File: src/rtl/pkt_stat_counter.sv
// Per-port sop-edge packet counters with saturating total, sticky sat flags, clear and coherent snapshot readout.
// Optional per-port beat counters (vld_in) are built only when PKT_STAT_BEAT_EN is defined.
module pkt_stat_counter #(
    parameter int PORT_NUB  = 4,
    parameter int CNT_WIDTH = 16,
    parameter int EDGE_MODE = 0
) (
    input  logic                                  clk,
    input  logic                                  rst,
    input  logic [PORT_NUB-1:0]                   sop_in,
    input  logic [PORT_NUB-1:0]                   vld_in,
    input  logic                                  clear,
    input  logic                                  snap,
    input  logic [$clog2(PORT_NUB)-1:0]           rd_sel,
    output logic [CNT_WIDTH-1:0]                  rd_cnt,
    output logic [CNT_WIDTH-1:0]                  rd_beat,
    output logic [CNT_WIDTH+$clog2(PORT_NUB)-1:0] total_cnt,
    output logic [PORT_NUB-1:0]                   sat_flag,
    output logic                                  snap_vld
);
    localparam int SEL_W = $clog2(PORT_NUB);
    localparam int SUM_W = $clog2(PORT_NUB + 1);
    localparam int TOT_W = CNT_WIDTH + SEL_W;
    localparam logic [CNT_WIDTH-1:0] CNT_MAX = '1;

    logic [PORT_NUB-1:0]  r_s0;
    logic [PORT_NUB-1:0]  r_s1;
    logic [PORT_NUB-1:0]  w_edge;
    logic [CNT_WIDTH-1:0] r_cnt [PORT_NUB];
    logic [CNT_WIDTH-1:0] r_shd [PORT_NUB];
    logic [TOT_W-1:0]     r_total;
    logic [TOT_W:0]       w_tot_add;
    logic [SUM_W-1:0]     w_sum;
    logic [PORT_NUB-1:0]  r_sat;
    logic                 r_snap_vld;
    logic [CNT_WIDTH-1:0] r_rd_cnt;
    logic                 w_sel_ok;

    generate
        if (EDGE_MODE == 1) begin : g_fall
            assign w_edge = ~r_s0 & r_s1;
        end else begin : g_rise
            assign w_edge = r_s0 & ~r_s1;
        end

        // Only a non-power-of-2 port count can address a missing port.
        if (PORT_NUB == (2 ** SEL_W)) begin : g_sel_full
            assign w_sel_ok = 1'b1;
        end else begin : g_sel_part
            assign w_sel_ok = (rd_sel < SEL_W'(PORT_NUB));
        end
    endgenerate

    always_comb begin
        w_sum = '0;
        for (int p = 0; p < PORT_NUB; p++) begin
            w_sum = w_sum + SUM_W'(w_edge[p]);
        end
    end

    assign w_tot_add = {1'b0, r_total} + (TOT_W + 1)'(w_sum);

    always_ff @(posedge clk) begin
        if (rst) begin
            r_s0       <= '0;
            r_s1       <= '0;
            r_total    <= '0;
            r_sat      <= '0;
            r_snap_vld <= 1'b0;
            r_rd_cnt   <= '0;
            for (int p = 0; p < PORT_NUB; p++) begin
                r_cnt[p] <= '0;
                r_shd[p] <= '0;
            end
        end else begin
            r_s0       <= sop_in;
            r_s1       <= r_s0;
            r_snap_vld <= r_snap_vld | snap;
            r_rd_cnt   <= w_sel_ok ? r_shd[rd_sel] : '0;
            // Shadows take the pre-update counts, so snap+clear loses nothing.
            if (snap) begin
                for (int p = 0; p < PORT_NUB; p++) begin
                    r_shd[p] <= r_cnt[p];
                end
            end
            if (clear) begin
                r_total <= '0;
                r_sat   <= '0;
                for (int p = 0; p < PORT_NUB; p++) begin
                    r_cnt[p] <= '0;
                end
            end else begin
                r_total <= w_tot_add[TOT_W] ? '1 : w_tot_add[TOT_W-1:0];
                for (int p = 0; p < PORT_NUB; p++) begin
                    if (w_edge[p] && (r_cnt[p] != CNT_MAX)) begin
                        r_cnt[p] <= r_cnt[p] + 1'b1;
                    end
                    if (w_edge[p] && (r_cnt[p] >= (CNT_MAX - 1'b1))) begin
                        r_sat[p] <= 1'b1;
                    end
                end
            end
        end
    end

    assign rd_cnt    = r_rd_cnt;
    assign total_cnt = r_total;
    assign sat_flag  = r_sat;
    assign snap_vld  = r_snap_vld;

`ifdef PKT_STAT_BEAT_EN
    logic [PORT_NUB-1:0]  r_v0;
    logic [CNT_WIDTH-1:0] r_beat  [PORT_NUB];
    logic [CNT_WIDTH-1:0] r_bshd  [PORT_NUB];
    logic [CNT_WIDTH-1:0] r_rd_beat;

    always_ff @(posedge clk) begin
        if (rst) begin
            r_v0      <= '0;
            r_rd_beat <= '0;
            for (int p = 0; p < PORT_NUB; p++) begin
                r_beat[p] <= '0;
                r_bshd[p] <= '0;
            end
        end else begin
            r_v0      <= vld_in;
            r_rd_beat <= w_sel_ok ? r_bshd[rd_sel] : '0;
            if (snap) begin
                for (int p = 0; p < PORT_NUB; p++) begin
                    r_bshd[p] <= r_beat[p];
                end
            end
            for (int p = 0; p < PORT_NUB; p++) begin
                if (clear) begin
                    r_beat[p] <= '0;
                end else if (r_v0[p] && (r_beat[p] != CNT_MAX)) begin
                    r_beat[p] <= r_beat[p] + 1'b1;
                end
            end
        end
    end

    assign rd_beat = r_rd_beat;
`else
    logic w_unused_vld;
    assign w_unused_vld = ^vld_in;
    assign rd_beat      = '0;
`endif

endmodule

File: config.mk
export PLATFORM = ihp-sg13g2
export DESIGN_NAME = pkt_stat_counter
export DESIGN_NICKNAME = d
export VERILOG_FILES = /design/src/rtl/pkt_stat_counter.sv
export SDC_FILE = /design/constraint.sdc
export NUM_CORES = 1
export LEC_CHECK = 0
export BUFFER_PORTS_ARGS = -buffer_cell sg13g2_buf_2
export CAP_MARGIN = 20
export CORE_MARGIN = 30
export CORE_UTILIZATION = 27
export DETAILED_ROUTE_END_ITERATION = 10
export GPL_ROUTABILITY_DRIVEN = 0
export PLACE_DENSITY = 0.55
export REMOVE_ABC_BUFFERS = 1
export SETUP_SLACK_MARGIN = 0.4
export SKIP_LAST_GASP = 1
export SYNTH_ARGS = -nofsm -noshare
export SYNTH_HDL_FRONTEND = slang
export SYNTH_SLANG_ARGS = --single-unit
export TNS_END_PERCENT = 30
File: constraint.sdc
create_clock -name clk -period 1.7 [get_ports clk]
set_input_delay 0.255 -clock clk [delete_from_list [all_inputs] [get_ports clk]]
set_output_delay 0.255 -clock clk [all_outputs]
set_load 0.02 [all_outputs]
### Word level (Yosys, flattened, before mapping)

Memories as Yosys holds them, arrays and structs flattened. A register that Yosys moved wholly into a read port is not among the register bits.
Cells that the tools add are included.

| word-level totals | value |
|---|---|
| memory bits (read-only) | 0 |
| bits in registers | 31 |
| memories kept | 2 |
| input port bits | 14 |
| memory bits (writable) | 128 |
| bits in latches | 0 |
| output and inout port bits | 55 |

Memory list:

| memory | words | width | rd ports | clocked after Yosys merged registers in | write ports | line | source |
|---|---|---|---|---|---|---|---|
| r_cnt | 4 | 16 | 4 | 0 | 4 | 29 | `logic [CNT_WIDTH-1:0] r_cnt [PORT_NUB];` |
| r_shd | 4 | 16 | 1 | 1 | 4 | 30 | `logic [CNT_WIDTH-1:0] r_shd [PORT_NUB];` |

| operators by class | value |
|---|---|
| $mul | 0 |
| eq/ne operators | 4 |
| reduce and logical (&&, ||, !) cells | 9 |
| $lt $le $gt $ge | 4 |
| divide/modulo/power cells | 0 |
| multiplexer cells | 37 |
| $add $sub $neg | 8 |
| shift operators | 0 |
| bitwise logic cells | 15 |

Operators by type and width:

| operator | count |
|---|---|
| 16-bit two-way mux | 12 |
| 16-bit by 1-bit adder with 16-bit output, second input constant | 4 |
| 16-bit >= comparator, second input constant | 4 |
| 16-bit != test, second input constant | 4 |
| 1-bit two-way mux | 24 |
| 18-bit by 3-bit adder with 19-bit output | 1 |
| 18-bit two-way mux | 1 |
| 1-bit OR | 13 |
| 1-bit logical AND | 8 |
| 4-bit bitwise AND | 1 |
| 4-bit inverter | 1 |
| 2-bit by 1-bit adder with 3-bit output | 1 |
| 3-bit by 1-bit adder with 3-bit output | 1 |
| 1-bit by 1-bit adder with 2-bit output | 1 |
| 2-bit OR reduction | 1 |

### Depth between registers and ports, before layout

Gate-level depths: netlist of the first run.

| depth | value |
|---|---|
| depth in word-level cells | 8 |
| depth in mapped cells | 10 |

### Worst setup path after synthesis of the first run

Ideal clock, no wire load.

| timing | value |
|---|---|
| path kind | register to register |
| from | mem r_cnt[2][1] |
| to | mem r_cnt[2][9] |
| library setup time | 0.124 ns |
| buffers on the path | 3 |
| slack | 0.293 ns |
| required time | 1.576 ns |
| arrival | 1.283 ns |
| cell stages (with the launch flop) | 11 |
| path through | dfrbpq_1 and3_1 buf_2 and4_1 buf_8 nand4_1 a22oi_1 buf_8 nand3b_1 xor2_1 nor2_1 |

RTL lines:

| element | line |
|---|---|
| from (decl) | 29 |

==> impl_metrics.yaml, run 1 <==
setup_path:
  slowest_delay_ns: 0.21
  critPathLaunchType: "flop"
  crit_path_frequent_cell: "buf_2"
  critPathCaptureType: "flop"
  crit_type: "flop to flop"
  crit_fanout: 7
  cp.arrival_ns: 1.62
  crit_chain: "and3_1, and4_2, nand4_1, buf_2, a22oi_1, buf_2, buf_8, nand3b_1, xor2_1, nor2_1"
  slowest_stage: "and4_2"
  critPathRequiredTime_ns: 1.95
timing:
  finalClockSkew_ns: 0.0159
  setup-tns-final_ns: 0
  finalCritPeriodShare_pct: 80.6
  final_hold_viol_count: 0
  min_period_ns: 1.37
  maxSlewHeadroom_pct: 85.9
  worstMarginPinSlew_ns: 0.354
  setup_violations: 0
  drv_fanout: 1
  fmax_mhz: 730
  finalMaxSlewViolations: 0
  rsz0062_at_grt: "yes"
finish:
  multiInputGateArea_um2: 6160
  fillers: 3604
  antenna_cells: 0
  syn2layout_area_growth_pct: 28.8
  register_area_um2: 8620
  final_cell_mix: "175 x tiehi, 148 x dfrbpq_1, 118 x buf_1"
  layout_commonest_cell: "tiehi"
  nets: 1225
  drive_gt1_share_pct: 16.2
synthesis:
  netlist_instances: 848
  syn_area_um2: 15200
  synth_cell_type_count: 33
  ys_seq_area_share_pct: 56.3
  ys_seq_elements: 175
  yosys_warnings: 1
  synth.avg_cell_area_um2: 18.0
placement:
  io_buffers: 48
  place_hpwl_mm: 20.0
grt:
  grt_overflow: 0
  grt_use_total_pct: 4.05
  grt_pass1_wl_mm: 42.5
  grt_pass1_vias: 6681
  antenna_found_initial: 0
  grt_max_degree: 17
drt:
  vias: 6280
  totalWireLength_mm: 27.5
  drc: 0
  vias_per_cell: 5.13
  wl_per_cell_um: 22.5
  ant_nets: 0
  dr.pass1.iters: 4
  drtIter0Drc: 204
run:
  maxCapViolations: 0
power_and_ir_drop:
  power_mw: 10.1
  ir_drop_v: 0.0102
  leakagePower_nw: 2330
  power.density_nw_per_um2: 517
floorplan:
  io_pins: 69
  die_h_um: 298
  fp.dieArea_um2: 88500
  die_w_um: 298
  core_area_um2: 55600
  tapCellCount: 0
  initial_utilization_pct: 27.4
  std_cell_rows: 62
clock_network:
  cts_sinks: 175
  cts_tree: "done"
  path_clk_slew_ns: 0.03
  clk_latency_ns: 0.38
  cts_buffer_depth: 3
  cts-htree-levels: 5
  root_buffer: "buf_8"
  numCtsBuffers: 49
  cts_hold_buffers: 0
run_status:
  status: "complete, but fails checks"
  violations: "fanout limit"
min_path:
  hold_path_class: "primary input to flop"
[worst paths after layout]
check                                 start           to  slack (ns)  cells past startpoint
worst min register to register      r_s0[0]      r_s1[0]        0.27                      1
worst min-delay path              sop_in[2]      r_s0[2]        0.04                      2
worst max register to register  r_cnt[2][2]  r_cnt[2][3]        0.33                     10
worst max-delay path            r_cnt[2][2]  r_cnt[2][3]        0.33                     10
[cell type report]
class	instances	share of cell area (%)
repair buffers	198	9.02
multi-input cells	578	31.4
tie cells	191	7.06
clock inverters	15	0.416
inverters	18	0.499
flip-flops and latches	175	43.9
clock buffers	49	7.67
[through the flow]
step,hold slack (ns),instances,util [%],setup slack (ns),area (µm²)
after floorplan,0.251,962,-,0.115,16000
after global placement,0.262,1086,30.7,0.0610,17100
after detailed placement,0.267,1086,30.7,0.0337,17100
after CTS,0.00379,1191,34.4,0.303,19100
after global routing,0.0150,1224,35.3,0.245,19600
final,0.0351,1224,35.3,0.330,19600
[flip-flops by register name, indices dropped and copies added (netlist names)]
| name | flops |
|---|---|
| r_cnt | 64 |
| r_shd | 64 |
| total_cnt | 18 |
| rd_cnt | 16 |
| r_s0 | 4 |
| r_s1 | 4 |
| sat_flag | 4 |
| snap_vld | 1 |
[cell usage after synthesis]
library cell	n	area, µm²
and4_1	12	174
tiehi	1	7.26
or2_1	2	18.1
nor2_1	79	573
nand3_1	23	209
nor3_1	14	127
nor2b_2	1	12.7
a21o_1	2	25.4
nor2b_1	34	308
xnor2_1	38	552
buf_1	65	472
a221oi_1	3	43.5
a21oi_1	101	916
buf_2	8	72.6
dfrbpq_1	175	8570
or4_1	1	14.5
nor4_1	5	54.4
nand4_1	12	131
nand2_2	1	10.9
a22oi_1	2	21.7
a21oi_2	1	14.5
tielo	1	7.26
buf_8	2	47.2
mux4_1	16	610
and2_1	8	72.6
o21ai_1	12	109
mux2_1	2	36.3
nand2_1	99	719
nand2b_1	67	608
nand3b_1	5	63.5
inv_1	18	98.0
xor2_1	27	392
and3_1	11	140
[cells by family (layout without fill, tap and decap cells)]
kind of cell | count (synthesis) | in the layout | synth area share [%]
simple gates | 374 | 374 | 21.2
mux | 18 | 18 | 4.24
compound gates | 121 | 121 | 7.42
other cells | 2 | 191 | 0.0953
buf+inv | 93 | 280 | 4.53
flops | 175 | 175 | 56.3
xor+xnor | 65 | 65 | 6.19
[critical path: cells and delay by family (launching register included)]
family                 cells  cell delay [ns]
AND/OR/NAND/NOR            5             0.54
buffers and inverters      3             0.34
flip-flops                 1             0.18
XOR/XNOR                   1             0.11
AO/OA/AOI/OAI              1             0.08
[what timing repair did]
action,in CTS,in global routing
setup buffers,41,33
setup endpoints to repair,69,70
gates resized for setup,35,51
pin swaps,26,40
[power breakdown]
part           switching [mW]  internal [mW]
sequential             0.0105           5.60
clock                    1.37           2.82
combinational           0.196          0.141
total                    1.57           8.56
[layer usage]
| metal | share of wire, % | vias up | wire (µm) | track usage [%] |
|---|---|---|---|---|
| Metal3 | 47 | 48 | 12900 | 7.23 |
| Metal4 | 0.81 | 0 | 223 | 0 |
| Metal5 | 0 | - | 0 | 0 |
| Metal1 | - | 3516 | - | - |
| Metal2 | 52 | 2716 | 14400 | 9.13 |
Note: power is estimated with default switching activity, not from simulation.
==> run 2: changes to the inputs <==
--- a/config.mk
+++ b/config.mk
@@ -5,13 +5,14 @@
 export SDC_FILE = /design/constraint.sdc
 export NUM_CORES = 1
 export LEC_CHECK = 0
+export ABC_AREA = 1
 export BUFFER_PORTS_ARGS = -buffer_cell sg13g2_buf_2
 export CAP_MARGIN = 20
 export CORE_MARGIN = 30
 export CORE_UTILIZATION = 27
 export DETAILED_ROUTE_END_ITERATION = 10
 export GPL_ROUTABILITY_DRIVEN = 0
-export PLACE_DENSITY = 0.55
+export PLACE_DENSITY = 0.56
 export REMOVE_ABC_BUFFERS = 1
 export SETUP_SLACK_MARGIN = 0.4
 export SKIP_LAST_GASP = 1
==> constraint.sdc (replaced) <==
create_clock -name clk -period 1.2 [get_ports clk]
set_input_delay 0.18 -clock clk [delete_from_list [all_inputs] [get_ports clk]]
set_output_delay 0.18 -clock clk [all_outputs]
set_load 0.02 [all_outputs]
==> impl_metrics.yaml, run 2 <==
placement:
  preCtsSetupSlack_ns: -0.728
  io_buffers: 48
  place_hpwl_mm: 23.9
finish:
  drive_gt1_share_pct: 15.1
  postLayoutCoreUtil_pct: 37.4
  register_area_um2: 8580
  syn2layout_area_growth_pct: 37.7
  antenna_cells: 0
  nets: 1508
  multiInputGateArea_um2: 5350
  final_cell_mix: "270 x buf_1, 175 x tiehi, 171 x dfrbpq_1"
  fillers: 3549
  layout_commonest_cell: "buf_1"
min_path:
  hp-start: "clear"
  whs_endpoint: "r_cnt[2][2]"
  hold_path_class: "primary input to flop"
  hold_depth: 3
drt:
  ant_nets: 0
  dr_wl_metal4_um: 371
  vias_per_cell: 4.92
  wl_per_cell_um: 20.8
  drtIter0Drc: 331
  drc: 0
  vias: 7415
  dr.pass1.iters: 4
  wirelength_metal2_mm: 18.2
  totalWireLength_mm: 31.3
  wl_metal3_mm: 12.8
power_and_ir_drop:
  ir_drop_v: 0.0102
  power.density_nw_per_um2: 700
  leakagePower_nw: 2250
  power_mw: 14.4
setup_path:
  r2r_cells: 21
  crit_type: "flop to flop"
  r2r_setup_slack_ns: -0.73
  critPathRequiredTime_ns: 1.44
  rr_startpoint: "r_s1[0]"
  crit_fanout: 3
  critPathLaunchType: "flop"
  critPathCaptureType: "flop"
  r2r_end: "total_cnt[6]"
  cp.arrival_ns: 2.17
grt:
  grt_use_total_pct: 4.68
  grt_max_degree: 17
  grt_pass1_wl_mm: 48.6
  antenna_found_initial: 0
  grt_overflow: 0
  grt_pass1_vias: 7686
clock_network:
  root_buffer: "buf_8"
  cts_buffer_depth: 3
  path_clk_slew_ns: 0.03
  cts_tree: "done"
  numCtsBuffers: 49
  clk_latency_ns: 0.37
  cts-htree-levels: 5
  cts_sinks: 175
synthesis:
  ys_seq_elements: 175
  yosys_warnings: 1
  ys_seq_area_share_pct: 57.2
  yosysMostFrequentCell: "dfrbpq_1"
  synth_common_cells: "175 x dfrbpq_1, 138 x inv_1, 126 x nand2_1"
  syn_area_um2: 15000
  netlist_instances: 950
  synthTopCellsByArea: "dfrbpq_1 57%, o21ai_1 6.8%, nand2_1 6.1%, inv_1 5.0%, a21oi_1 4.3%"
  synth_area_leader_cell: "dfrbpq_1"
  yosysTopAreaCellShare_pct: 57.2
  synth_ff_type: "dfrbpq_1"
  synth.avg_cell_area_um2: 15.8
  synth_cell_type_count: 32
timing:
  finalMaxSlewViolations: 0
  maxSlewHeadroom_pct: 89.5
  worstMarginPinSlew_ns: 0.263
  min_period_ns: 1.93
  setup_violations: 82
  finalClockSkew_ns: 0.00733
  final_hold_viol_count: 0
  fmax_mhz: 519
  setup-tns-final_ns: -24.58
  rsz0062_at_grt: "yes"
  setup_slack_ns: -0.726
  finalCritPeriodShare_pct: 161
  drv_fanout: 1
floorplan:
  initial_utilization_pct: 27.2
  die_w_um: 296
  io_pins: 69
  core_area_um2: 55100
  tapCellCount: 0
  std_cell_rows: 62
  fp.dieArea_um2: 87400
  die_h_um: 296
run_status:
  status: "complete, but fails checks"
  violations: "fanout limit, setup timing"
run:
  maxCapViolations: 0
==> run 2: changes by cell type after synthesis, sizes merged, moves of 26 or more <==
cell and change:
nor3 +43, o21ai +100, inv +124, xnor2 -28, xor2 -26, nand2b -30
nand2 +29
==> run 2: worst max-delay path: stages, from the launching register on <==
cell and delay, ns:
dfrbpq_2 0.18, inv_4 0.03, nand3_1 0.12, inv_1 0.07
a21oi_2 0.04, xnor2_1 0.11, nor2b_2 0.14, nor2b_2 0.04
nor3_2 0.11, buf_2 0.11, buf_2 0.08, nand3_1 0.12
buf_1 0.11, buf_1 0.08, buf_1 0.07, buf_1 0.06
buf_1 0.06, buf_1 0.06, buf_1 0.07, nand2_1 0.04
nand2_2 0.05, a21oi_2 0.06
==> run 2: area by class of cell <==
type / count / area share [%]
clock buffers: 49 / 7.29
clock inverters: 15 / 0.396
inverters: 142 / 3.96
multi-input cells: 577 / 25.9
flip-flops and latches: 175 / 41.6
tie cells: 191 / 6.72
repair buffers: 358 / 14.1
==> run 2: stage by stage <==
step	cells	area, µm²	hold slack (ns)
floorplan	1085	15900	0.233
global placement	1373	18200	0.276
detailed placement	1373	18200	0.276
CTS	1485	20400	0.0780
global route	1507	20600	0.0897
finish	1507	20600	0.0843
==> run 2: cell families after synthesis <==
family	after synthesis	synth area share [%]
AND/OR/NAND/NOR	368	20.5
AO/OA/AOI/OAI	198	12.5
buffers and inverters	196	8.59
flip-flops	175	57.2
XOR/XNOR	11	1.07
other	2	0.0969
==> run 2: metal layers <==
metal / global-route usage [%] / share of wire [%] / vias up
Metal2: 12.0 / 58 / 3229
Metal3: 7.15 / 41 / 76
Metal4: 0.0337 / 1.2 / 0
Metal5: 0 / 0 / -
Metal1: - / - / 4110
==> run 2: how the worst max path moves through the flow <==
| stage | start | to | cells after the start |
|---|---|---|---|
| global route | r_s1[0] | total_cnt[15] | 19 |
| detailed placement | r_s0[0] | total_cnt[11] | 15 |
| finish | r_s1[0] | total_cnt[6] | 21 |
| CTS | r_s1[0] | total_cnt[0] | 16 |
| global placement | r_s0[0] | total_cnt[16] | 17 |
| floorplan | rst | r_cnt[2][15] | 17 |
==> run 2: report_power, final <==
part	internal, mW	switching [mW]
logic	0.169	0.357
registers	7.96	0.0125
clock network	3.99	1.95
==> run 2: timing repair <==
item | 4_1_cts | 5_1_grt
hold buffers | 4 | 0
setup buffers | 44 | 22
endpoints found under the setup margin | 125 | 125
hold endpoints to repair | 4 | 0
gates resized for setup | 49 | 35
pin swaps | 20 | 25
==> run 3: changes to the inputs <==
--- a/config.mk
+++ b/config.mk
@@ -10,11 +10,13 @@
 export CAP_MARGIN = 20
 export CORE_MARGIN = 30
 export CORE_UTILIZATION = 27
+export CTS_CLUSTER_DIAMETER = 40
 export DETAILED_ROUTE_END_ITERATION = 10
 export GPL_ROUTABILITY_DRIVEN = 0
 export PLACE_DENSITY = 0.56
 export REMOVE_ABC_BUFFERS = 1
 export SETUP_SLACK_MARGIN = 0.4
+export SKIP_CTS_REPAIR_TIMING = 1
 export SKIP_LAST_GASP = 1
 export SYNTH_ARGS = -nofsm -noshare
 export SYNTH_HDL_FRONTEND = slang
==> constraint.sdc (replaced) <==
create_clock -name clk -period 1.2 [get_ports clk]
set_input_delay 0.24 -clock clk [delete_from_list [all_inputs] [get_ports clk]]
set_output_delay 0.24 -clock clk [all_outputs]
set_load 0.02 [all_outputs]
==> impl_metrics.yaml, run 3 (synthesized netlist as in run 2, its figures left out) <==
run_status:
  status: "complete, but fails checks"
  violations: "fanout limit, setup timing"
finish:
  final_cell_mix: "234 x buf_1, 175 x tiehi, 169 x dfrbpq_1"
  syn2layout_area_growth_pct: 35.6
  final_area_um2: 20300
  layout_commonest_cell: "buf_1"
  drive_gt1_share_pct: 15.7
  antenna_cells: 0
  nets: 1470
  fin_cells: 1469
  postLayoutCoreUtil_pct: 36.8
  fillers: 3600
floorplan:
  tapCellCount: 0
  initial_utilization_pct: 27.2
  core_area_um2: 55100
  std_cell_rows: 62
  io_pins: 69
  fp.dieArea_um2: 87400
  die_h_um: 296
  die_w_um: 296
clock_network:
  root_buffer: "buf_8"
  cts_buffer_depth: 3
  numCtsBuffers: 49
  clk_latency_ns: 0.38
  cts_tree: "done"
  cts_sinks: 175
  cts-htree-levels: 5
  path_clk_slew_ns: 0.03
drt:
  drc: 0
  wirelength_metal2_mm: 17.9
  wl_per_cell_um: 21.3
  vias_per_cell: 4.94
  top_layer: "Metal5"
  drtIter0Drc: 376
  dr_wl_metal4_um: 509
  vias: 7255
  wl_metal3_mm: 12.9
  ant_nets: 0
  totalWireLength_mm: 31.2
  dr.pass1.iters: 6
timing:
  drv_fanout: 1
  finalClockSkew_ns: 0.00600
  maxSlewHeadroom_pct: 89.4
  setup_violations: 81
  min_period_ns: 1.94
  worstMarginPinSlew_ns: 0.267
  fmax_mhz: 516
  rsz0062_at_grt: "yes"
  setup-tns-final_ns: -24.45
  finalCritPeriodShare_pct: 162
  finalMaxSlewViolations: 0
  setup_slack_ns: -0.739
  final_hold_viol_count: 0
run:
  maxCapViolations: 0
setup_path:
  crit_fanout: 6
  crit_chain: "inv_4, nand2_2, nand2_2, nand3_1, nand3_1, a21oi_2, nor2b_2, nor2b_2, nor3_2, nand4_1, nor3_2, nand4_1, nor3_2, nand3_1, buf_4, a21oi_2"
  critPathLaunchType: "flop"
  crit_type: "flop to flop"
  slowest_stage: "dfrbpq_1"
  path_depth: 16
  slowest_delay_ns: 0.19
  cp.arrival_ns: 2.18
  path_buf_inv: 2
  crit_family: "simple AND/OR/NAND/NOR gates"
  r2r_cells: 16
  critPathCaptureType: "flop"
  critPathRequiredTime_ns: 1.44
placement:
  dp.cells: 1373
  io_buffers: 48
  placed_area_um2: 18200
  place_hpwl_mm: 24.1
grt:
  grt_max_degree: 17
  grt_use_total_pct: 4.64
  grt_pass1_vias: 7455
  antenna_found_initial: 0
  grt_pass1_wl_mm: 48.1
  grt_overflow: 0
min_path:
  hold_path_class: "primary input to flop"
  hold_depth: 2
power_and_ir_drop:
  leakagePower_nw: 2260
  power_mw: 14.4
  ir_drop_v: 0.0141
  power.density_nw_per_um2: 710
-- run 3: report_power, final --
part | internal (mW) | switching [mW]
clock network | 3.99 | 1.93
logic | 0.163 | 0.352
registers | 7.97 | 0.0125
-- run 3: layout make-up --
cell class	instances	area (µm²)	area share [%]
clock buffers	49	1500	7.41
clock inverters	15	81.6	0.402
flip-flops and latches	175	8580	42.3
tie cells	191	1390	6.82
multi-input cells	577	5320	26.2
inverters	142	820	4.04
repair buffers	320	2620	12.9
-- run 3: worst reg2reg max path, stage delays in order, from the launching register on --
cell and delay (ns):
dfrbpq_1 0.19, inv_4 0.03, nand2_2 0.06, nand2_2 0.05
nand3_1 0.13, nand3_1 0.10, a21oi_2 0.08, nor2b_2 0.06
nor2b_2 0.04, nor3_2 0.11, nand4_1 0.17, nor3_2 0.14
nand4_1 0.18, nor3_2 0.13, nand3_1 0.13, buf_4 0.13
a21oi_2 0.07
-- run 3: layer usage --
layer	vias up	global-route usage, %
Metal4	2	0
Metal2	3102	11.8
Metal1	4036	-
Metal3	115	7.20
Metal5	-	0
-- run 3: path summary, 6_finish.rpt --
path         slack (ns)   startpoint      endpoint
max               -0.74      r_s1[0]  total_cnt[4]
min reg2reg        0.28  sat_flag[3]   sat_flag[3]
min                0.04    sop_in[0]       r_s0[0]
max reg2reg       -0.74      r_s1[0]  total_cnt[4]
-- run 3: metrics by stage --
step | hold slack [ns] | worst slack [ns]
2_1_floorplan | 0.248 | -1.66
3_3_place_gp | 0.276 | -0.557
3_5_place_dp | 0.275 | -0.675
4_1_cts | -0.0159 | -0.702
5_1_grt | 0.0115 | -0.853
6_report | 0.0439 | -0.739
